**config.mk**
```make
export PLATFORM = ihp-sg13g2
export DESIGN_NAME = mem_rr_arbiter
export DESIGN_NICKNAME = d
export VERILOG_FILES = /design/src/rtl/mem_rr_arbiter_pkg.sv /design/src/rtl/mem_rr_arbiter_rr_pick.sv /design/src/rtl/mem_rr_arbiter.sv
export SDC_FILE = /design/constraint.sdc
export NUM_CORES = 1
export LEC_CHECK = 0
export ABC_AREA = 1
export ABC_CLOCK_PERIOD_IN_PS = 2300
export BUFFER_PORTS_ARGS = -buffer_cell sg13g2_buf_2
export CAP_MARGIN = 10
export CORE_AREA = 20 20 297 300
export DETAILED_ROUTE_END_ITERATION = 10
export DIE_AREA = 0 0 317 320
export GPL_TIMING_DRIVEN = 0
export HOLD_SLACK_MARGIN = 0.1
export MAX_ROUTING_LAYER = Metal4
export RECOVER_POWER = 50
export SLEW_MARGIN = 10
export SYNTH_ARGS = -nofsm -noshare
export SYNTH_HDL_FRONTEND = slang
export SYNTH_HIERARCHICAL = 1
export SYNTH_SLANG_ARGS = --single-unit
```
**constraint.sdc**
```tcl
create_clock -name clk -period 2.3 [get_ports clk]
set_clock_uncertainty 0.2 [all_clocks]
set_input_delay 0.46 -clock clk [delete_from_list [all_inputs] [get_ports clk]]
set_output_delay 0.46 -clock clk [all_outputs]
set_load 0.03 [all_outputs]
```
**src/rtl/mem_rr_arbiter_pkg.sv**
```systemverilog
// cache_defs: arbiter state type and cache requester indices shared by the memory arbiter.
package cache_defs;
   typedef enum logic [1:0] {ARB_IDLE, ARB_BUSY, ARB_DRAIN} type_mem_rr_states_e;
   localparam int REQ_DCACHE = 0;
   localparam int REQ_ICACHE = 1;
   localparam int REQ_PTW    = 2;
endpackage

```
**src/rtl/mem_rr_arbiter_rr_pick.sv**
```systemverilog
// rr_pick: stateless round-robin search over req, starting at ptr and wrapping modulo NREQ.
module rr_pick #(
   parameter int NREQ = 3,
   parameter int IW   = 2
) (
   input  logic [NREQ-1:0] req,
   input  logic [IW-1:0]   ptr,
   output logic [NREQ-1:0] grant,
   output logic [IW-1:0]   idx
);
   logic [IW-1:0] k;
   logic          found;
   always_comb begin
      grant = '0;
      idx   = '0;
      found = 1'b0;
      k     = '0;
      for (int i = 0; i < NREQ; i++) begin
         k = IW'((int'(ptr) + i) % NREQ);
         if (!found && req[k]) begin
            found    = 1'b1;
            grant[k] = 1'b1;
            idx      = k;
         end
      end
   end
endmodule

```
**src/rtl/mem_rr_arbiter.sv**
```systemverilog
// mem_rr_arbiter: round-robin arbiter multiplexing cache line requests onto one main-memory port.
// A killed transaction drains until memory acks or the drain timeout expires.
module mem_rr_arbiter
   import cache_defs::*;
#(
   parameter int         NREQ    = 3,
   parameter int         ADDR_W  = 32,
   parameter int         LINE_W  = 128,
   parameter logic [7:0] TIMEOUT = 8'hEF
) (
   input  logic                   clk,
   input  logic                   rst,
   input  logic [NREQ-1:0]        req_i,
   input  logic [NREQ-1:0]        kill_i,
   input  logic [NREQ-1:0]        w_en_i,
   input  logic [NREQ*ADDR_W-1:0] addr_i,
   input  logic [NREQ*LINE_W-1:0] w_data_i,
   output logic [NREQ-1:0]        ack_o,
   output logic [LINE_W-1:0]      r_data_o,
   output logic                   mem_req_o,
   output logic [ADDR_W-1:0]      mem_addr_o,
   output logic                   mem_w_en_o,
   output logic [LINE_W-1:0]      mem_w_data_o,
   input  logic                   mem_ack_i,
   input  logic [LINE_W-1:0]      mem_r_data_i,
   output logic [NREQ-1:0]        grant_o,
   output logic                   timeout_o
);
   localparam int IW = NREQ > 1 ? $clog2(NREQ) : 1;
   type_mem_rr_states_e state, state_n;
   logic [IW-1:0]   ptr, owner, pick_idx, ptr_nxt;
   logic [NREQ-1:0] pick_grant;
   logic [7:0]      cnt;
   logic            owner_kill;
   rr_pick #(.NREQ(NREQ), .IW(IW)) u_pick (
      .req   (req_i),
      .ptr   (ptr),
      .grant (pick_grant),
      .idx   (pick_idx)
   );
   assign owner_kill = kill_i[owner];
   assign ptr_nxt    = owner == IW'(NREQ - 1) ? '0 : owner + IW'(1);
   assign r_data_o   = |ack_o ? mem_r_data_i : '0;
   always_comb begin
      state_n   = state;
      ack_o     = '0;
      timeout_o = 1'b0;
      case (state)
         ARB_IDLE: state_n = |req_i ? ARB_BUSY : ARB_IDLE;
         ARB_BUSY: begin
            state_n = mem_ack_i ? ARB_IDLE : owner_kill ? ARB_DRAIN : ARB_BUSY;
            ack_o   = (mem_ack_i && !owner_kill) ? grant_o : '0;
         end
         ARB_DRAIN: begin
            timeout_o = !mem_ack_i && cnt == TIMEOUT;
            state_n   = (mem_ack_i || cnt == TIMEOUT) ? ARB_IDLE : ARB_DRAIN;
         end
         default: state_n = ARB_IDLE;
      endcase
   end
   always_ff @(posedge clk) begin
      if (rst) begin
         state        <= ARB_IDLE;
         ptr          <= '0;
         owner        <= '0;
         cnt          <= '0;
         grant_o      <= '0;
         mem_req_o    <= 1'b0;
         mem_addr_o   <= '0;
         mem_w_en_o   <= 1'b0;
         mem_w_data_o <= '0;
      end else begin
         state <= state_n;
         cnt   <= state == ARB_DRAIN ? cnt + 8'd1 : 8'd0;
         if (state == ARB_IDLE && |req_i) begin
            owner        <= pick_idx;
            grant_o      <= pick_grant;
            mem_req_o    <= 1'b1;
            mem_addr_o   <= addr_i[pick_idx*ADDR_W +: ADDR_W];
            mem_w_en_o   <= w_en_i[pick_idx];
            mem_w_data_o <= w_data_i[pick_idx*LINE_W +: LINE_W];
         end
         // Leaving BUSY by any path (ack, kill, or both) hands priority to the next requester.
         if (state == ARB_BUSY && state_n != ARB_BUSY) begin
            grant_o <= '0;
            ptr     <= ptr_nxt;
         end
         if (state != ARB_IDLE && state_n == ARB_IDLE) mem_req_o <= 1'b0;
      end
   end
endmodule
```
**ihp-sg13g2_excerpts/config.mk**
```make
# From ihp-sg13g2/config.mk (excerpt)
# A value set with ?= is a default, which the design's own settings replace.
export DONT_USE_CELLS += \
sg13g2_lgcp_1 \
sg13g2_sighold \
sg13g2_slgcp_1 \
sg13g2_dfrbp_2
export IO_PLACER_V ?= Metal2
export IO_PLACER_H ?= Metal3
export CORE_MARGIN ?= 17.5
export PLACE_DENSITY ?= 0.65
export MIN_ROUTING_LAYER    ?= Metal2
export MAX_ROUTING_LAYER    ?= Metal5
```
**ihp-sg13g2_excerpts/tech.lef**
```lef
# From ihp-sg13g2/lef/sg13g2_tech.lef (excerpt)
LAYER Metal1
  TYPE ROUTING ;
  DIRECTION HORIZONTAL ;
  PITCH 0.42 ;
  WIDTH 0.16 ;
END Metal1
LAYER Metal2
  TYPE ROUTING ;
  DIRECTION VERTICAL ;
  PITCH 0.48 ;
  WIDTH 0.20 ;
END Metal2
LAYER Metal3
  TYPE ROUTING ;
  DIRECTION HORIZONTAL ;
  PITCH 0.42 ;
  WIDTH 0.20 ;
END Metal3
LAYER Metal4
  TYPE ROUTING ;
  DIRECTION VERTICAL ;
  PITCH 0.48 ;
  WIDTH 0.20 ;
END Metal4
LAYER Metal5
  TYPE ROUTING ;
  DIRECTION HORIZONTAL ;
  PITCH 0.42 ;
  WIDTH 0.20 ;
END Metal5
# From ihp-sg13g2/lef/sg13g2_stdcell.lef (excerpt)
SITE CoreSite
  CLASS CORE ;
  SIZE 0.48 BY 3.78 ;
END CoreSite
```
**ihp-sg13g2_excerpts/setRC.tcl**
```tcl
# From ihp-sg13g2/setRC.tcl (excerpt)
# Resistance in kohm and capacitance in pF, per um of wire. Final timing uses extracted values instead.
set_layer_rc -layer Metal2 -resistance 2.53519E-03 -capacitance 1.69121E-04
set_layer_rc -layer Metal3 -resistance 1.54329E-03 -capacitance 1.82832E-04
set_layer_rc -layer Metal4 -resistance 6.31424E-04 -capacitance 1.66454E-04
set_layer_rc -layer Metal5 -resistance 6.84051E-04 -capacitance 8.57431E-05
set_wire_rc -signal -resistance 2.07259E-03 -capacitance 1.73072E-04
set_wire_rc -clock -resistance 2.48603E-03 -capacitance 1.44812E-04
```
**ihp-sg13g2_excerpts/cells.lib**
```liberty
/* Parts of the Liberty data used for synthesis and timing (excerpt, values as in the source). It
   holds, for a selection of cell families, the type with the most total area after synthesis of run
   1. Some cells of the worst setup path after synthesis of run 1 are included. Delay tables are
   given for some arcs of that path, cut to the rows and columns near its slews and loads. Other
   cells, attributes and tables are omitted. */
/* ihp-sg13g2/lib/sg13g2_stdcell_typ_1p20V_25C.lib */
library (sg13g2_stdcell_typ_1p20V_25C) {
  delay_model : table_lookup;
  capacitive_load_unit (1,pf);
  leakage_power_unit : "1pW";
  time_unit : "1ns";
  voltage_unit : "1V";
  nom_temperature : 25;
  nom_voltage : 1.2;
  operating_conditions (sg13g2_stdcell_typ_1p20V_25C) {
    process : 1;
    temperature : 25;
    voltage : 1.2;
  }
  lu_table_template (TIMING_DELAY_7x7ds1) {
    variable_1 : input_net_transition;
    variable_2 : total_output_net_capacitance;
  }
  cell (sg13g2_a22oi_1) {
    area : 10.8486;
    cell_leakage_power : 138.865;
    pin (Y) {
      direction : "output";
      function : "!((A1*A2)+(B1*B2))";
    }
    pin (A1) {
      direction : "input";
      capacitance : 0.00310361;
      rise_capacitance : 0.00308057;
      fall_capacitance : 0.00312665;
    }
    pin (A2) {
      direction : "input";
      capacitance : 0.00309569;
      rise_capacitance : 0.00314706;
      fall_capacitance : 0.00304433;
    }
    pin (B1) {
      direction : "input";
      capacitance : 0.00303787;
      rise_capacitance : 0.00317505;
      fall_capacitance : 0.0029007;
    }
    pin (B2) {
      direction : "input";
      capacitance : 0.00301539;
      rise_capacitance : 0.00307879;
      fall_capacitance : 0.002952;
    }
  }
  cell (sg13g2_buf_8) {
    area : 23.5872;
    pin (X) {
      direction : "output";
      function : "A";
      timing () {
        related_pin : "A";
        timing_sense : positive_unate;
        timing_type : combinational;
        cell_fall (TIMING_DELAY_7x7ds1) {
          index_1 ("0.0186, 0.0966");
          index_2 ("0.001, 0.1872, 0.312");
          values ( \
            "0.0630408, 0.128584, 0.164302", \
            "0.100198, 0.166951, 0.202729" \
          );
        }
      }
    }
    pin (A) {
      direction : "input";
      capacitance : 0.00856578;
      rise_capacitance : 0.00870885;
      fall_capacitance : 0.00842272;
    }
  }
  cell (sg13g2_dfrbpq_1) {
    area : 48.9888;
    cell_leakage_power : 510.516;
    pin (Q) {
      direction : "output";
      function : "IQ";
    }
    pin (CLK) {
      direction : "input";
      capacitance : 0.00276968;
      rise_capacitance : 0.00296935;
      fall_capacitance : 0.00253673;
    }
    pin (D) {
      direction : "input";
      capacitance : 0.00141962;
      rise_capacitance : 0.00140953;
      fall_capacitance : 0.00142972;
    }
    pin (RESET_B) {
      direction : "input";
      capacitance : 0.00508666;
      rise_capacitance : 0.00509659;
      fall_capacitance : 0.00507838;
    }
    ff (IQ,IQN) {
      clear : "RESET_B'";
      clocked_on : "CLK";
      next_state : "D";
    }
  }
  cell (sg13g2_inv_1) {
    area : 5.4432;
    pin (Y) {
      direction : "output";
      function : "!(A)";
      timing () {
        related_pin : "A";
        timing_sense : negative_unate;
        timing_type : combinational;
        cell_rise (TIMING_DELAY_7x7ds1) {
          index_1 ("0.0186, 0.0966, 0.174");
          index_2 ("0.0234, 0.039, 0.0648");
          values ( \
            "0.0848969, 0.128137, 0.199515", \
            "0.127379, 0.172342, 0.243951", \
            "0.16103, 0.211237, 0.285953" \
          );
        }
      }
    }
    pin (A) {
      direction : "input";
      capacitance : 0.00286745;
      rise_capacitance : 0.0029192;
      fall_capacitance : 0.00281571;
    }
  }
  cell (sg13g2_mux2_1) {
    area : 18.144;
    cell_leakage_power : 246.339;
    pin (X) {
      direction : "output";
      function : "(!S*A0)+(S*A1)";
    }
    pin (A0) {
      direction : "input";
      capacitance : 0.00278055;
      rise_capacitance : 0.00282301;
      fall_capacitance : 0.00273808;
    }
    pin (A1) {
      direction : "input";
      capacitance : 0.00288461;
      rise_capacitance : 0.0029269;
      fall_capacitance : 0.00284232;
    }
    pin (S) {
      direction : "input";
      capacitance : 0.00505031;
      rise_capacitance : 0.00509659;
      fall_capacitance : 0.00500403;
    }
  }
  cell (sg13g2_nand2_1) {
    area : 7.2576;
    pin (Y) {
      direction : "output";
      function : "!(A*B)";
      timing () {
        related_pin : "B";
        timing_sense : negative_unate;
        timing_type : combinational;
        cell_rise (TIMING_DELAY_7x7ds1) {
          index_1 ("0.0186, 0.0966");
          index_2 ("0.001, 0.0234");
          values ( \
            "0.0264791, 0.090237", \
            "0.0522366, 0.133473" \
          );
        }
      }
    }
    pin (A) {
      direction : "input";
      capacitance : 0.00288593;
      rise_capacitance : 0.00292764;
      fall_capacitance : 0.00284422;
    }
    pin (B) {
      direction : "input";
      capacitance : 0.00297812;
      rise_capacitance : 0.00309603;
      fall_capacitance : 0.0028602;
    }
  }
  cell (sg13g2_nand2_2) {
    area : 10.8864;
    pin (Y) {
      direction : "output";
      function : "!(A*B)";
      timing () {
        related_pin : "B";
        timing_sense : negative_unate;
        timing_type : combinational;
        cell_fall (TIMING_DELAY_7x7ds1) {
          index_1 ("0.0186, 0.0966, 0.174");
          index_2 ("0.001, 0.0468");
          values ( \
            "0.0335398, 0.133185", \
            "0.0573555, 0.170153", \
            "0.0707263, 0.201703" \
          );
        }
      }
    }
    pin (A) {
      direction : "input";
      capacitance : 0.00559162;
      rise_capacitance : 0.00568422;
      fall_capacitance : 0.00549903;
    }
    pin (B) {
      direction : "input";
      capacitance : 0.00571313;
      rise_capacitance : 0.00595231;
      fall_capacitance : 0.00547395;
    }
  }
  cell (sg13g2_nor2b_1) {
    area : 9.072;
    pin (Y) {
      direction : "output";
      function : "!(A+!B_N)";
      timing () {
        related_pin : "A";
        timing_sense : negative_unate;
        timing_type : combinational;
        cell_rise (TIMING_DELAY_7x7ds1) {
          index_1 ("0.0186, 0.0966, 0.174");
          index_2 ("0.001, 0.0234, 0.039");
          values ( \
            "0.035322, 0.168088, 0.258256", \
            "0.0582541, 0.20336, 0.293643", \
            "0.0706163, 0.236802, 0.328509" \
          );
        }
      }
    }
    pin (A) {
      direction : "input";
      capacitance : 0.00292348;
      rise_capacitance : 0.00299738;
      fall_capacitance : 0.00284958;
    }
    pin (B_N) {
      direction : "input";
      capacitance : 0.00226593;
      rise_capacitance : 0.00229613;
      fall_capacitance : 0.00223574;
    }
  }
  cell (sg13g2_o21ai_1) {
    area : 9.072;
    cell_leakage_power : 126.64;
    pin (Y) {
      direction : "output";
      function : "!((A1+A2)*B1)";
    }
    pin (A1) {
      direction : "input";
      capacitance : 0.00337155;
      rise_capacitance : 0.00346418;
      fall_capacitance : 0.00327892;
    }
    pin (A2) {
      direction : "input";
      capacitance : 0.0033406;
      rise_capacitance : 0.00352754;
      fall_capacitance : 0.00315366;
    }
    pin (B1) {
      direction : "input";
      capacitance : 0.00320963;
      rise_capacitance : 0.00329962;
      fall_capacitance : 0.00311964;
    }
  }
}
```
* Word level (Yosys, flattened, before mapping)
Cells that the tools add are included.
** Operators by class
- $add $sub $neg :: 4
- Divide/modulo/power cells :: 3
- $lt $le $gt $ge :: 8
- Equal/unequal tests :: 5
- Shift-type cells :: 2
- Multiplexer cells :: 34
- Bitwise logic cells :: 3
- Reduce and logical (&&, ||, !) cells :: 23
** Operators with widths (number)
- $shiftx A384 B10 Y128 :: 1
- $mux W128 :: 1
- $shiftx A96 B8 Y32 :: 1
- $mod A32 B3 Y32 const B :: 2
- $mod A3 B3 Y32 const B :: 1
- $lt A2 B3 Y1 const B :: 5
- $mux W3 :: 5
- $mux W2 :: 7
- $mux W1 :: 12
- $bmux W1 S2 :: 5
- $logic_and A1 B1 Y1 :: 10
- $add A8 B1 Y8 const B :: 1
- $eq A8 B8 Y1 const B :: 1
- $demux W1 S2 :: 3
- $ge A2 B1 Y1 const B :: 3
- $or A3 B3 Y3 :: 2
- $pmux W2 S3 :: 1
- $reduce_or A2 Y1 :: 3
- $reduce_or A3 Y1 :: 2
- $eq A2 B2 Y1 const B :: 2
- $logic_not A1 Y1 :: 4
- $logic_not A2 Y1 :: 2
- $add A2 B1 Y3 const B :: 1
- $add A2 B2 Y3 const B :: 1
- 6 further kinds :: 6
** Storage, ports and cells
- Register bits :: 179
- Input bits :: 620
- Output and inout port bits :: 297

* Longest topological paths before layout
Gate-level depths: netlist of run 1.
- Depth in word-level cells :: 12
- Mapped depth :: 17
- Depth with buffers taken out :: 14

* By module
The synthesis of run 1 kept the hierarchy.
** Modules (own cells, without submodules)
- mem_rr_arbiter :: times used 1, cells each 1203, area each 20453.4 sq um, seq. area each 8769.0 sq um
- rr_pick :: times used 1, cells each 39, area each 317.5 sq um, seq. area each 0.0 sq um

* Least setup slack after synthesis of run 1
OpenSTA, ideal clock, no wires.
- Path type :: input port to output port
- Start point :: input port kill_i[1]
- End point :: output port r_data_o[118]
- Arrival time :: 1327 ps
- Slack :: 313 ps
- Stages on the path :: 9
- Path buffers :: 2
- Cell sequence :: nand2_1 > nand2_2 > nand2_2 > nand4_1 > inv_1 > nor2_2 > buf_8 > buf_8 > nor2b_1
** On the way
- Word-level cells in the longest chain between the ends :: 8
** Ends and longest elaborated chain
- start: declaration :: RTL line mem_rr_arbiter.sv:14 : input logic [NREQ-1:0] kill_i,
- $bmux W1 S2 :: RTL line mem_rr_arbiter.sv:41 : assign owner_kill = kill_i[owner];
- $mux W1 (implied by the code) :: RTL line mem_rr_arbiter.sv:41
- $logic_not A1 Y1 :: RTL line mem_rr_arbiter.sv:52 : ack_o = (mem_ack_i && !owner_kill) ? grant_o : '0;
- $logic_and A1 B1 Y1 :: RTL line mem_rr_arbiter.sv:52
- $mux W3 :: RTL line mem_rr_arbiter.sv:52
- $mux W3 :: RTL line mem_rr_arbiter.sv:48 : case (state)
- net ack_o[2] :: RTL line mem_rr_arbiter.sv:18 : output logic [NREQ-1:0] ack_o,
- $reduce_or A3 Y1 :: RTL line mem_rr_arbiter.sv:43 : assign r_data_o = |ack_o ? mem_r_data_i : '0;
- $mux W128 :: RTL line mem_rr_arbiter.sv:43
- end: declaration :: RTL line mem_rr_arbiter.sv:19 : output logic [LINE_W-1:0] r_data_o,
The timed path passes the listed nets, and every way through them passes these cells. The select of a mux whose other input is x is not followed.

* Worst setup path after layout of run 1
- Start point :: register owner[0]
- End point :: output port r_data_o[42]
** On the way
- Word-level cells in the longest chain between the ends :: 8
** Ends and longest elaborated chain
- start: declaration :: RTL line mem_rr_arbiter.sv:31 : logic [IW-1:0] ptr, owner, pick_idx, ptr_nxt;
- start signal: assignment :: RTL line mem_rr_arbiter.sv:76 : owner <= pick_idx;
- $bmux W1 S2 :: RTL line mem_rr_arbiter.sv:41
- $mux W1 (implied by the code) :: RTL line mem_rr_arbiter.sv:41
- $logic_not A1 Y1 :: RTL line mem_rr_arbiter.sv:52
- $logic_and A1 B1 Y1 :: RTL line mem_rr_arbiter.sv:52
- $mux W3 :: RTL line mem_rr_arbiter.sv:52
- $mux W3 :: RTL line mem_rr_arbiter.sv:48
- $reduce_or A3 Y1 :: RTL line mem_rr_arbiter.sv:43
- $mux W128 :: RTL line mem_rr_arbiter.sv:43
No other way between the ends. The select of a mux whose other input is x is not followed.

* Cells and area after synthesis of run 1, for the excerpt's cell types
** Instances and area
- dfrbpq_1 :: number 179, area 8769.0 sq um
- mux2_1 :: number 152, area 2757.9 sq um
- a22oi_1 :: number 152, area 1649.0 sq um
- o21ai_1 :: number 173, area 1569.5 sq um
- nor2b_1 :: number 44, area 399.2 sq um
- nand2_1 :: number 42, area 304.8 sq um
- buf_8 :: number 5, area 117.9 sq um
- inv_1 :: number 14, area 76.2 sq um
- nand2_2 :: number 6, area 65.3 sq um
- types not in the excerpt (21) :: number 475, area 5062.2 sq um
- all cells :: number 1242, area 20770.9 sq um

* Slew, load and delay along the worst setup path after synthesis of run 1
OpenSTA, ideal clock, no wires.
** Start of the path
- Path type :: input port to output port
- Arrival at the input port :: 0.4600 ns
** Arcs
- nand2_1 :: timing arc B to Y, edges fall to rise, slew at the input 0.0000 ns, output load 0.0060 pF, cell delay 0.0335 ns, output arrival 0.4935 ns
- nand2_2 :: timing arc B to Y, edges rise to fall, slew at the input 0.0485 ns, output load 0.0055 pF, cell delay 0.0529 ns, output arrival 0.5464 ns
- nand2_2 :: timing arc A to Y, edges fall to rise, slew at the input 0.0317 ns, output load 0.0117 pF, cell delay 0.0399 ns, output arrival 0.5864 ns
- nand4_1 :: timing arc A to Y, edges rise to fall, slew at the input 0.0416 ns, output load 0.0028 pF, cell delay 0.0795 ns, output arrival 0.6659 ns
- inv_1 :: timing arc A to Y, edges fall to rise, slew at the input 0.0731 ns, output load 0.0358 pF, cell delay 0.1498 ns, output arrival 0.8157 ns
- nor2_2 :: timing arc A to Y, edges rise to fall, slew at the input 0.1543 ns, output load 0.0252 pF, cell delay 0.1157 ns, output arrival 0.9314 ns
- buf_8 :: timing arc A to X, edges fall to fall, slew at the input 0.0784 ns, output load 0.0396 pF, cell delay 0.1053 ns, output arrival 1.0367 ns
- buf_8 :: timing arc A to X, edges fall to fall, slew at the input 0.0321 ns, output load 0.0312 pF, cell delay 0.0801 ns, output arrival 1.1169 ns
- nor2b_1 :: timing arc A to Y, edges fall to rise, slew at the input 0.0276 ns, output load 0.0300 pF, cell delay 0.2103 ns, output arrival 1.3272 ns
** End of the path
- Arrival time :: 1.3272 ns
- Required time :: 1.6400 ns
- Slack :: 0.3128 ns

==> impl_metrics.json, run 1 <==
{
  "status": "finished, violations left",
  "violations": "fanout limit",
  "dr.pass1.iters": 4,
  "nWellTaps": 0,
  "hold-worst-slack_ns": 0.102,
  "drive_above_1_share_pct": 40.3,
  "io_buffers": 915,
  "htreeDepth": 5,
  "ant_nets": 0,
  "p_per_area_mw_per_mm2": 352,
  "wl_metal2_mm": 53.5,
  "critPathRequiredTime_ns": 1.64,
  "grt_max_degree": 17,
  "drt-total-wl_mm": 105,
  "synth_commonest_cells": "dfrbpq_1, o21ai_1, a21oi_1",
  "grt_pass1_vias": 15900,
  "postSynth.topFlopCell": "dfrbpq_1",
  "clkSinkCount": 179,
  "cts_max_path_buffers": 3,
  "worstPathArrival_ns": 1.62,
  "maxSlewViolCount": 0,
  "finalHoldViolations": 0,
  "syn_area_mm2": 0.0208,
  "fmax_ghz": 0.438,
  "fp-row-count": 73,
  "reg2reg_slack_ns": 0.05,
  "slew_headroom_pct": 86.0,
  "p_total_mw": 13.2,
  "syn2layout_area_growth_pct": 80.4,
  "drt-initial-drc-count": 1078,
  "instances_no_fill": 2674,
  "grt_use_metal4_pct": 0.218,
  "clockRootBuffer": "buf_8",
  "place_congestion": 0.873,
  "ys_top_cells_by_area": "dfrbpq_1, mux2_1, a22oi_1",
  "yosysMostFrequentCell": "dfrbpq_1",
  "hold_path_class": "reg2reg",
  "clk_pin_slew_ns": 0.03,
  "worstSetupPathType": "reg2out",
  "max_cap_violations": 0,
  "dieArea_mm2": 0.101,
  "p_int_mw": 9.23,
  "synth_warnings": 4,
  "globalRouteTotalUtil_pct": 17.4,
  "yosysUniqueCellTypes": 30,
  "synth_seq_cells": 179,
  "leakage_nw": 2800,
  "post_drt_wl_per_cell_um": 39.1,
  "comb_power_share_pct": 37.0,
  "p_sw_mw": 3.94,
  "dr_wl_metal3_mm": 46.1,
  "hpwl_mm": 87.1,
  "ys_seq_area_share_pct": 42.2,
  "seqPwrFrac_pct": 39.0,
  "via_count": 15500,
  "die_w_um": 317,
  "cts_buffers": 49,
  "antenna_found_initial": 0,
  "route.detailed.drc": 0,
  "irDropWorstVdd_mv": 6.50,
  "core_mm2": 0.0763,
  "critPathLaunchType": "flop",
  "cts_tree": "done",
  "crit_fanout": 8,
  "die_y_um": 320,
  "yosysTopAreaCell": "dfrbpq_1",
  "grtUsagemetal3_pct": 20.6,
  "busiest_layer": "Metal2",
  "netlist_instances": 1242,
  "io_pins": 917,
  "insertion_delay_ns": 0.38,
  "syn_avg_cell_area_um2": 16.7,
  "placed_cells": 2453,
  "via_per_inst": 5.80,
  "diodes": 0,
  "worst_pin_slew_ns": 0.352,
  "metal2_usage_pct": 30.6,
  "fillers": 4409,
  "grt-ovfl-total": 0,
  "clock_power_share_pct": 24.0,
  "initial_core_util_pct": 27.2,
  "wl_metal4_mm": 5.06,
  "setup_viol": 0,
  "fanout_violations": 1,
  "fin_crit_sh_pct": 99.2,
  "rsz0062_at_grt": "yes",
  "p_sw_share_pct": 29.9,
  "endpoint_kind": "output pin",
  "post-route-min-period_ns": 2.28,
  "fin_nets": 3283,
  "synth_top_area_share_pct": 42.2,
  "grt_pass1_wl_mm": 140
}
## critical path, stage by stage, from the launching register on
cell,delay (ns)
dfrbpq_2,0.22
inv_8,0.04
nand2_2,0.03
nand2_2,0.04
nand2_2,0.04
nand3_1,0.12
a21oi_2,0.09
nor2_2,0.08
buf_16,0.09
buf_4,0.08
buf_16,0.08
buf_16,0.08
nor2b_2,0.13
buf_8,0.12
## final cells by class
class / count / area [um^2] / share of cell area [%]
Tie cell: 179 / 1300 / 3.47
Inverter: 20 / 140 / 0.373
Clock buffer: 49 / 1500 / 4.01
Clock inverter: 13 / 70.8 / 0.189
Timing Repair Buffer: 1197 / 13600 / 36.4
Multi-Input combinational cell: 916 / 10300 / 27.5
Sequential cell: 179 / 8780 / 23.4
Buffer: 121 / 1730 / 4.61
## kinds of logic (layout without fill, tap and decap cells)
| family | Yosys count | after routing | share of synthesized area (%) |
|---|---|---|---|
| flip-flops | 179 | 179 | 42.2 |
| buffers and inverters | 146 | 1400 | 8.47 |
| AND/OR/NAND/NOR | 268 | 268 | 13.0 |
| multiplexers | 152 | 152 | 13.3 |
| XOR/XNOR | 1 | 1 | 0.0699 |
| AO/OA/AOI/OAI | 495 | 495 | 22.9 |
| other | 1 | 179 | 0.0349 |
## power by group through the flow
| stage | Combinational [mW] | Clock [mW] | Sequential, mW |
|---|---|---|---|
| 4_1_cts | 4.69 | 3.19 | 5.14 |
| 6_report | 4.88 | 3.16 | 5.14 |
| 5_1_grt | 5.20 | 3.34 | 5.18 |
| 3_5_place_dp | 4.34 | 0 | 5.18 |
| 2_1_floorplan | 2.02 | 0 | 5.62 |
| 3_3_place_gp | 4.11 | 0 | 5.15 |
## final timing paths
path | end | cells after the start | from
worst max-delay path | r_data_o[42] | 13 | owner[0]$_SDFFE_PP0P_
worst min-delay path | mem_addr_o[21]$_SDFFE_PP0P_ | 2 | mem_addr_o[21]$_SDFFE_PP0P_
worst min register to register | mem_addr_o[21]$_SDFFE_PP0P_ | 2 | mem_addr_o[21]$_SDFFE_PP0P_
worst max register to register | mem_w_data_o[29]$_SDFFE_PP0P_ | 16 | ptr[0]$_SDFFE_PP0P_
## cells in the final DEF, fill, tap and decap left out, drive strengths merged
cell type,instances
a21oi,170
a22oi,152
buf,1244
dfrbpq,179
dlygate4sd3,123
inv,33
mux2,152
nand2,48
nand2b,12
nand3,12
nand4,2
nor2,33
nor2b,146
nor3,13
nor4,1
o21ai,173
or3,1
tiehi,179
xnor2,1
## what timing repair did
action                     4_1_cts  5_1_grt
gates resized for setup        128      250
hold buffers                   120        3
hold endpoints to repair       124        3
cloned                           0        0
pin swaps                        8       15
setup endpoints to repair      282      216
setup buffers                   18       21
## stage by stage
stage               utilization [%]  instance area [um^2]  setup WS [ns]  setup TNS, ns
floorplan                         -                 22100          0.313              0
global placement               39.8                 30400         -0.509          -9.75
detailed placement             40.9                 31200          -1.14        -181.99
CTS                            46.7                 35600        -0.0257        -0.0418
global route                   49.1                 37500         -0.104          -5.63
finish                         49.1                 37500         0.0181              0
## flip-flops by register name (all words and copies together) (netlist names)
name and flops:
cnt 8, grant_o 3, mem_addr_o 32, mem_req_o 1, mem_w_data_o 128, mem_w_en_o 1, owner 2, ptr 2
state 2
## routing by layer
metal	part of all wire, %	up-vias
Metal5	0	-
Metal4	4.8	0
Metal3	44	599
Metal2	51	7593
Metal1	-	7317
Note: power is estimated with default switching activity, not from simulation.
==> inputs of run 2 (changes only) <==
--- a/config.mk
+++ b/config.mk
@@ -9,12 +9,13 @@
 export ABC_CLOCK_PERIOD_IN_PS = 2300
 export BUFFER_PORTS_ARGS = -buffer_cell sg13g2_buf_2
 export CAP_MARGIN = 10
-export CORE_AREA = 20 20 297 300
+export CORE_AREA = 35 35 281 284
 export DETAILED_ROUTE_END_ITERATION = 10
-export DIE_AREA = 0 0 317 320
+export DIE_AREA = 0 0 316 319
 export GPL_TIMING_DRIVEN = 0
 export HOLD_SLACK_MARGIN = 0.1
 export MAX_ROUTING_LAYER = Metal4
+export PLACE_DENSITY = 0.67
 export RECOVER_POWER = 50
 export SLEW_MARGIN = 10
 export SYNTH_ARGS = -nofsm -noshare
==> run 2 against run 1 <==
The flow still finishes with violations (fanout limit); worst setup slack better by 0.034 ns; combinational power up 4.3%; count of clock-buffer cells in the layout unchanged; sequential share of layout area up 0.12 points; total power up 1.9%; cell area down 0.48%; largest cell class unchanged.
==> impl_metrics.json, run 2 (synthesis results as in run 1) <==
{
  "status": "finished, violations left",
  "violations": "fanout limit",
  "insertion_delay_ns": 0.38,
  "post_drt_wl_per_cell_um": 46.6,
  "seqPwrFrac_pct": 38.3,
  "grt_use_metal4_pct": 0.308,
  "worst_pin_slew_ns": 0.311,
  "initial_core_util_pct": 34.4,
  "p_int_mw": 9.27,
  "fillers": 3099,
  "critPathLaunchType": "flop",
  "via_count": 16100,
  "die_y_um": 319,
  "regMostFlops": "mem_w_data_o",
  "comb_power_share_pct": 37.9,
  "final_common_cell": "buf_2",
  "io_buffers": 915,
  "fanout_violations": 1,
  "holdPathStages": 1,
  "worstPathArrival_ns": 2.30,
  "cts_buffers": 49,
  "p_per_area_mw_per_mm2": 360,
  "die_w_um": 316,
  "setup_viol": 0,
  "reg_top3": "mem_w_data_o (128), mem_addr_o (32), cnt (8)",
  "hold-worst-slack_ns": 0.104,
  "metal2_usage_pct": 35.4,
  "fin_nets": 3295,
  "p_total_mw": 13.4,
  "rsz0062_at_grt": "yes",
  "drive_above_1_share_pct": 40.7,
  "multi_input_area_mm2": 0.0103,
  "clk_pin_slew_ns": 0.03,
  "clock_power_share_pct": 23.8,
  "endpoint_kind": "flop",
  "r2r_start": "ptr[1]$_SDFFE_PP0P_",
  "grt-ovfl-total": 0,
  "drt-total-wl_mm": 125,
  "route.detailed.drc": 0,
  "grt_max_degree": 17,
  "post-route-util_pct": 61.8,
  "clockRootBuffer": "buf_8",
  "globalRouteTotalUtil_pct": 20.5,
  "hold_start": "cnt[0]$_SDFF_PP0_",
  "grtUsagemetal3_pct": 24.7,
  "worstSetupPathType": "reg2reg",
  "max_cap_violations": 0,
  "io_pins": 917,
  "largest_register_ffs": 128,
  "maxSlewViolCount": 0,
  "hold_path_class": "reg2reg",
  "final_cell_mix": "buf_2, buf_1, tiehi",
  "core_mm2": 0.0604,
  "critPathLaunch": "ptr[1]$_SDFFE_PP0P_",
  "leakage_nw": 1820,
  "fmax_ghz": 0.445,
  "hpwl_mm": 105,
  "slew_headroom_pct": 87.6,
  "clkSinkCount": 179,
  "fp-row-count": 65,
  "reg2reg_depth": 18,
  "p_sw_mw": 4.16,
  "dr.pass1.iters": 5,
  "syn2layout_area_growth_pct": 79.5,
  "cts_tree": "done",
  "post-route-min-period_ns": 2.25,
  "finalHoldViolations": 0,
  "ant_nets": 0,
  "grt_pass1_vias": 15600,
  "grt_pass1_wl_mm": 156,
  "p_sw_share_pct": 31.0,
  "irDropWorstVdd_mv": 6.39,
  "busiest_layer": "Metal2",
  "cts_max_path_buffers": 3,
  "nWellTaps": 0,
  "dieArea_mm2": 0.101,
  "via_per_inst": 6.00,
  "antenna_found_initial": 1,
  "htreeDepth": 5,
  "seqCellArea_mm2": 0.00878,
  "critPathRequiredTime_ns": 2.35,
  "drt-initial-drc-count": 1388,
  "crit_fanout": 8,
  "fin_crit_sh_pct": 97.8,
  "place_congestion": 0.942,
  "fin_tns_setup_ns": 0
}
[run 2: final timing paths]
kind,endpoint,slack (ns)
worst min-delay path,cnt[0]$_SDFF_PP0_,0.10
worst max register to register,mem_addr_o[3]$_SDFFE_PP0P_,0.05
worst max-delay path,mem_addr_o[3]$_SDFFE_PP0P_,0.05
worst min register to register,cnt[0]$_SDFF_PP0_,0.10
[run 2: final cells by class]
class | count | share of cell area [%]
timing repair buffer | 1206 | 35.8
multi-input combinational | 916 | 27.7
sequential | 179 | 23.5
buffer | 124 | 4.87
clock buffer | 49 | 4.03
tie | 179 | 3.48
inverter | 20 | 0.389
clock inverter | 13 | 0.190
antenna | 1 | 0.0146
[run 2: routing by layer]
layer   share of wire, %  vias to the layer above  routed length, um
Metal1                 -                     7348                  -
Metal2                50                     7993              63100
Metal3                45                      769              56300
Metal4               4.7                        0               5830
Metal5                 0                        -                  0
[run 2: per-stage QoR]
step,cells,setup WS (ns),instance area [um^2]
floorplan,1420,0.313,22100
global placement,2335,-0.524,30400
detailed placement,2456,-1.11,31200
CTS,2641,-0.0415,35400
global route,2687,-0.110,37300
finish,2687,0.0517,37300
[run 2: worst max-delay path, stage by stage (launching register included)]
cell	delay [ns]
dfrbpq_2	0.19
inv_2	0.04
nand2_2	0.08
inv_4	0.04
nand2_2	0.07
nand3_1	0.09
buf_1	0.09
inv_2	0.04
nand3_1	0.05
nand2b_1	0.08
inv_1	0.05
buf_4	0.10
buf_8	0.09
buf_2	0.11
buf_4	0.16
buf_1	0.14
buf_1	0.21
a22oi_1	0.16
a21oi_1	0.09
[run 2: what timing repair did]
item / 4_1_cts / 5_1_grt
resized for setup: 154 / 223
setup endpoints to repair: 281 / 207
hold endpoints to repair: 86 / 23
pin swaps: 16 / 33
hold buffers: 85 / 23
setup buffers: 39 / 30
[run 2: power groups by stage]
stage | Clock, mW | Sequential, mW | Combinational (mW)
6_report | 3.20 | 5.14 | 5.09
5_1_grt | 3.35 | 5.18 | 5.40
4_1_cts | 3.20 | 5.15 | 4.88
3_5_place_dp | 0 | 5.18 | 4.48
3_3_place_gp | 0 | 5.15 | 4.22
2_1_floorplan | 0 | 5.62 | 2.02
==> inputs of run 3 (changes only) <==
--- a/config.mk
+++ b/config.mk
@@ -17,6 +17,7 @@
 export MAX_ROUTING_LAYER = Metal4
 export PLACE_DENSITY = 0.67
 export RECOVER_POWER = 50
+export REMOVE_ABC_BUFFERS = 1
 export SLEW_MARGIN = 10
 export SYNTH_ARGS = -nofsm -noshare
 export SYNTH_HDL_FRONTEND = slang
==> run 3 against run 2 <==
The flow finishes with violations (fanout limit, setup timing); die area unchanged; sequential cell count unchanged; register-to-register slack about the same; routed wire length down 13%; combinational power down 14%; global-route usage down 2.6 points; non-clock buffer count down 143; maximum frequency down 2.5%; final cell count down 5.4%; sequential power about the same; via count down 7.5%; largest cell class unchanged; largest power group unchanged; highest routed layer unchanged.
==> impl_metrics.json, run 3 (synthesis results as in run 1) <==
{
  "status": "finished, violations left",
  "violations": "fanout limit, setup timing",
  "fmax_ghz": 0.434,
  "hpwl_mm": 92.4,
  "leakage_nw": 1940,
  "htreeDepth": 5,
  "route.detailed.drc": 0,
  "final_cell_mix": "buf_2, buf_1, tiehi",
  "largest_register_ffs": 128,
  "worstSetupPathType": "reg2out",
  "hold-worst-slack_ns": 0.0925,
  "die_y_um": 319,
  "grt-ovfl-total": 0,
  "placed_area_mm2": 0.0302,
  "clk_pin_slew_ns": 0.03,
  "critPathRequiredTime_ns": 1.64,
  "rsz0062_at_grt": "yes",
  "final_common_cell": "buf_2",
  "crit_buf_inv": 6,
  "dieArea_mm2": 0.101,
  "via_per_inst": 5.86,
  "slew_headroom_pct": 89.2,
  "fin_area_mm2": 0.0345,
  "holdPathStages": 1,
  "diodes": 0,
  "insertion_delay_ns": 0.37,
  "io_pins": 917,
  "via_count": 14900,
  "io_buffers": 916,
  "drt-initial-drc-count": 1270,
  "grt_pass1_vias": 14600,
  "globalRouteTotalUtil_pct": 17.8,
  "crit_fanout": 8,
  "cts_max_path_buffers": 3,
  "core_mm2": 0.0604,
  "fp-row-count": 65,
  "regToRegEndpoint": "mem_addr_o[23]$_SDFFE_PP0P_",
  "regMostFlops": "mem_w_data_o",
  "place_congestion": 0.950,
  "drive_above_1_share_pct": 39.6,
  "worst_pin_slew_ns": 0.270,
  "drt-total-wl_mm": 109,
  "crit_family": "buffers and inverters",
  "clockRootBuffer": "buf_8",
  "endpoint": "r_data_o[118]",
  "grt_pass1_wl_mm": 138,
  "cp_slowest_stage_delay_ns": 0.22,
  "endpoint_kind": "output pin",
  "cts_buffers": 49,
  "post-route-min-period_ns": 2.31,
  "p_total_mw": 12.6,
  "dr.pass1.iters": 5,
  "maxSlewViolCount": 0,
  "reg_top3": "mem_w_data_o (128), mem_addr_o (32), cnt (8)",
  "critPathLaunch": "owner[0]$_SDFFE_PP0P_",
  "post_drt_wl_per_cell_um": 43.0,
  "grt_max_degree": 17,
  "reg2reg_slack_ns": 0.06,
  "crit_chain": "inv_8, nand2_2, nand2_2, nand2_2, nand3_1, a21oi_2, nor2_2, buf_8, buf_4, buf_8, buf_8, nor2b_1, buf_4",
  "critPathLaunchType": "flop",
  "reg2reg_depth": 17,
  "irDropWorstVdd_mv": 6.18,
  "crit_slowest_cell": "dfrbpq_2",
  "worst_slack_ns": -0.00567,
  "finalHoldViolations": 0,
  "hold_path_class": "reg2reg",
  "clkSinkCount": 179,
  "fanout_violations": 1,
  "r2r_start": "ptr[0]$_SDFFE_PP0P_",
  "p_per_area_mw_per_mm2": 367,
  "max_cap_violations": 0,
  "worst-path-stages": 13,
  "worstPathArrival_ns": 1.65,
  "die_w_um": 316,
  "syn2layout_area_growth_pct": 65.8,
  "setup_viol": 2,
  "fin_crit_sh_pct": 100,
  "initial_core_util_pct": 34.4,
  "fillers": 3235,
  "cts_tree": "done",
  "post-route-util_pct": 57.1,
  "ant_nets": 0,
  "nWellTaps": 0,
  "antenna_found_initial": 0,
  "fin_nets": 3152
}
-- run 3: changes by cell type in the layout (fill, tap and decap cells not counted), moves of 4 or more --
cell,before,now
dlygate4sd3_1,108,54
buf_16,47,22
buf_1,328,307
buf_2,720,701
buf_4,33,17
buf_8,143,135
nand2_1,35,42
nand2_2,13,6
nor2b_1,31,36
nor2b_2,115,110
nor2_1,27,31
nor2_2,6,2
-- run 3: cell type report --
class / instances / area (um^2) / area share [%]
clock buffer: 49 / 1500 / 4.37
clock inverter: 13 / 70.8 / 0.205
inverter: 20 / 136 / 0.395
multi-input combinational: 916 / 10300 / 29.8
sequential: 179 / 8770 / 25.5
tie: 179 / 1300 / 3.77
timing repair buffer: 1187 / 12400 / 36.0
-- run 3: how the worst min path moves through the flow --
stage                            startpoint  slack (ns)                              to
after global placement    cnt[0]$_SDFF_PP0_        0.07               cnt[0]$_SDFF_PP0_
after CTS                     w_data_i[263]        0.10    mem_w_data_o[7]$_SDFFE_PP0P_
after detailed placement  cnt[0]$_SDFF_PP0_         0.1               cnt[0]$_SDFF_PP0_
after floorplan           cnt[0]$_SDFF_PP0_        0.06               cnt[0]$_SDFF_PP0_
after global routing          w_data_i[370]        0.10  mem_w_data_o[114]$_SDFFE_PP0P_
final                     cnt[0]$_SDFF_PP0_        0.09               cnt[0]$_SDFF_PP0_
-- run 3: routing by layer --
metal	routed length [um]	share of wire (%)	up-vias	GRT usage, %
Metal4	5750	5.3	0	0.504
Metal2	50700	46	7158	29.4
Metal3	53000	48	699	22.6
Metal1	-	-	7040	-
Metal5	0	0	-	-
-- run 3: power breakdown --
group / internal [mW] / switching, mW
clock: 2.08 / 1.03
sequential: 4.94 / 0.197
combinational: 1.84 / 2.55
-- run 3: timing repair --
item / CTS / global route
resized for setup: 154 / 170
setup buffers: 6 / 19
endpoints found under the hold margin: 53 / 1
pin swaps: 7 / 14
hold buffers: 53 / 1
setup endpoints to repair: 285 / 231
-- run 3: stage by stage --
stage	setup slack, ns	TNS (ns)	std cells
after floorplan	-7.88	-1408.95	1294
after global placement	-11.73	-2039.88	2210
after detailed placement	-1.15	-138.40	2405
after CTS	-0.0406	-0.476	2523
after global routing	-0.117	-7.15	2543
final	-0.00567	-0.0112	2543
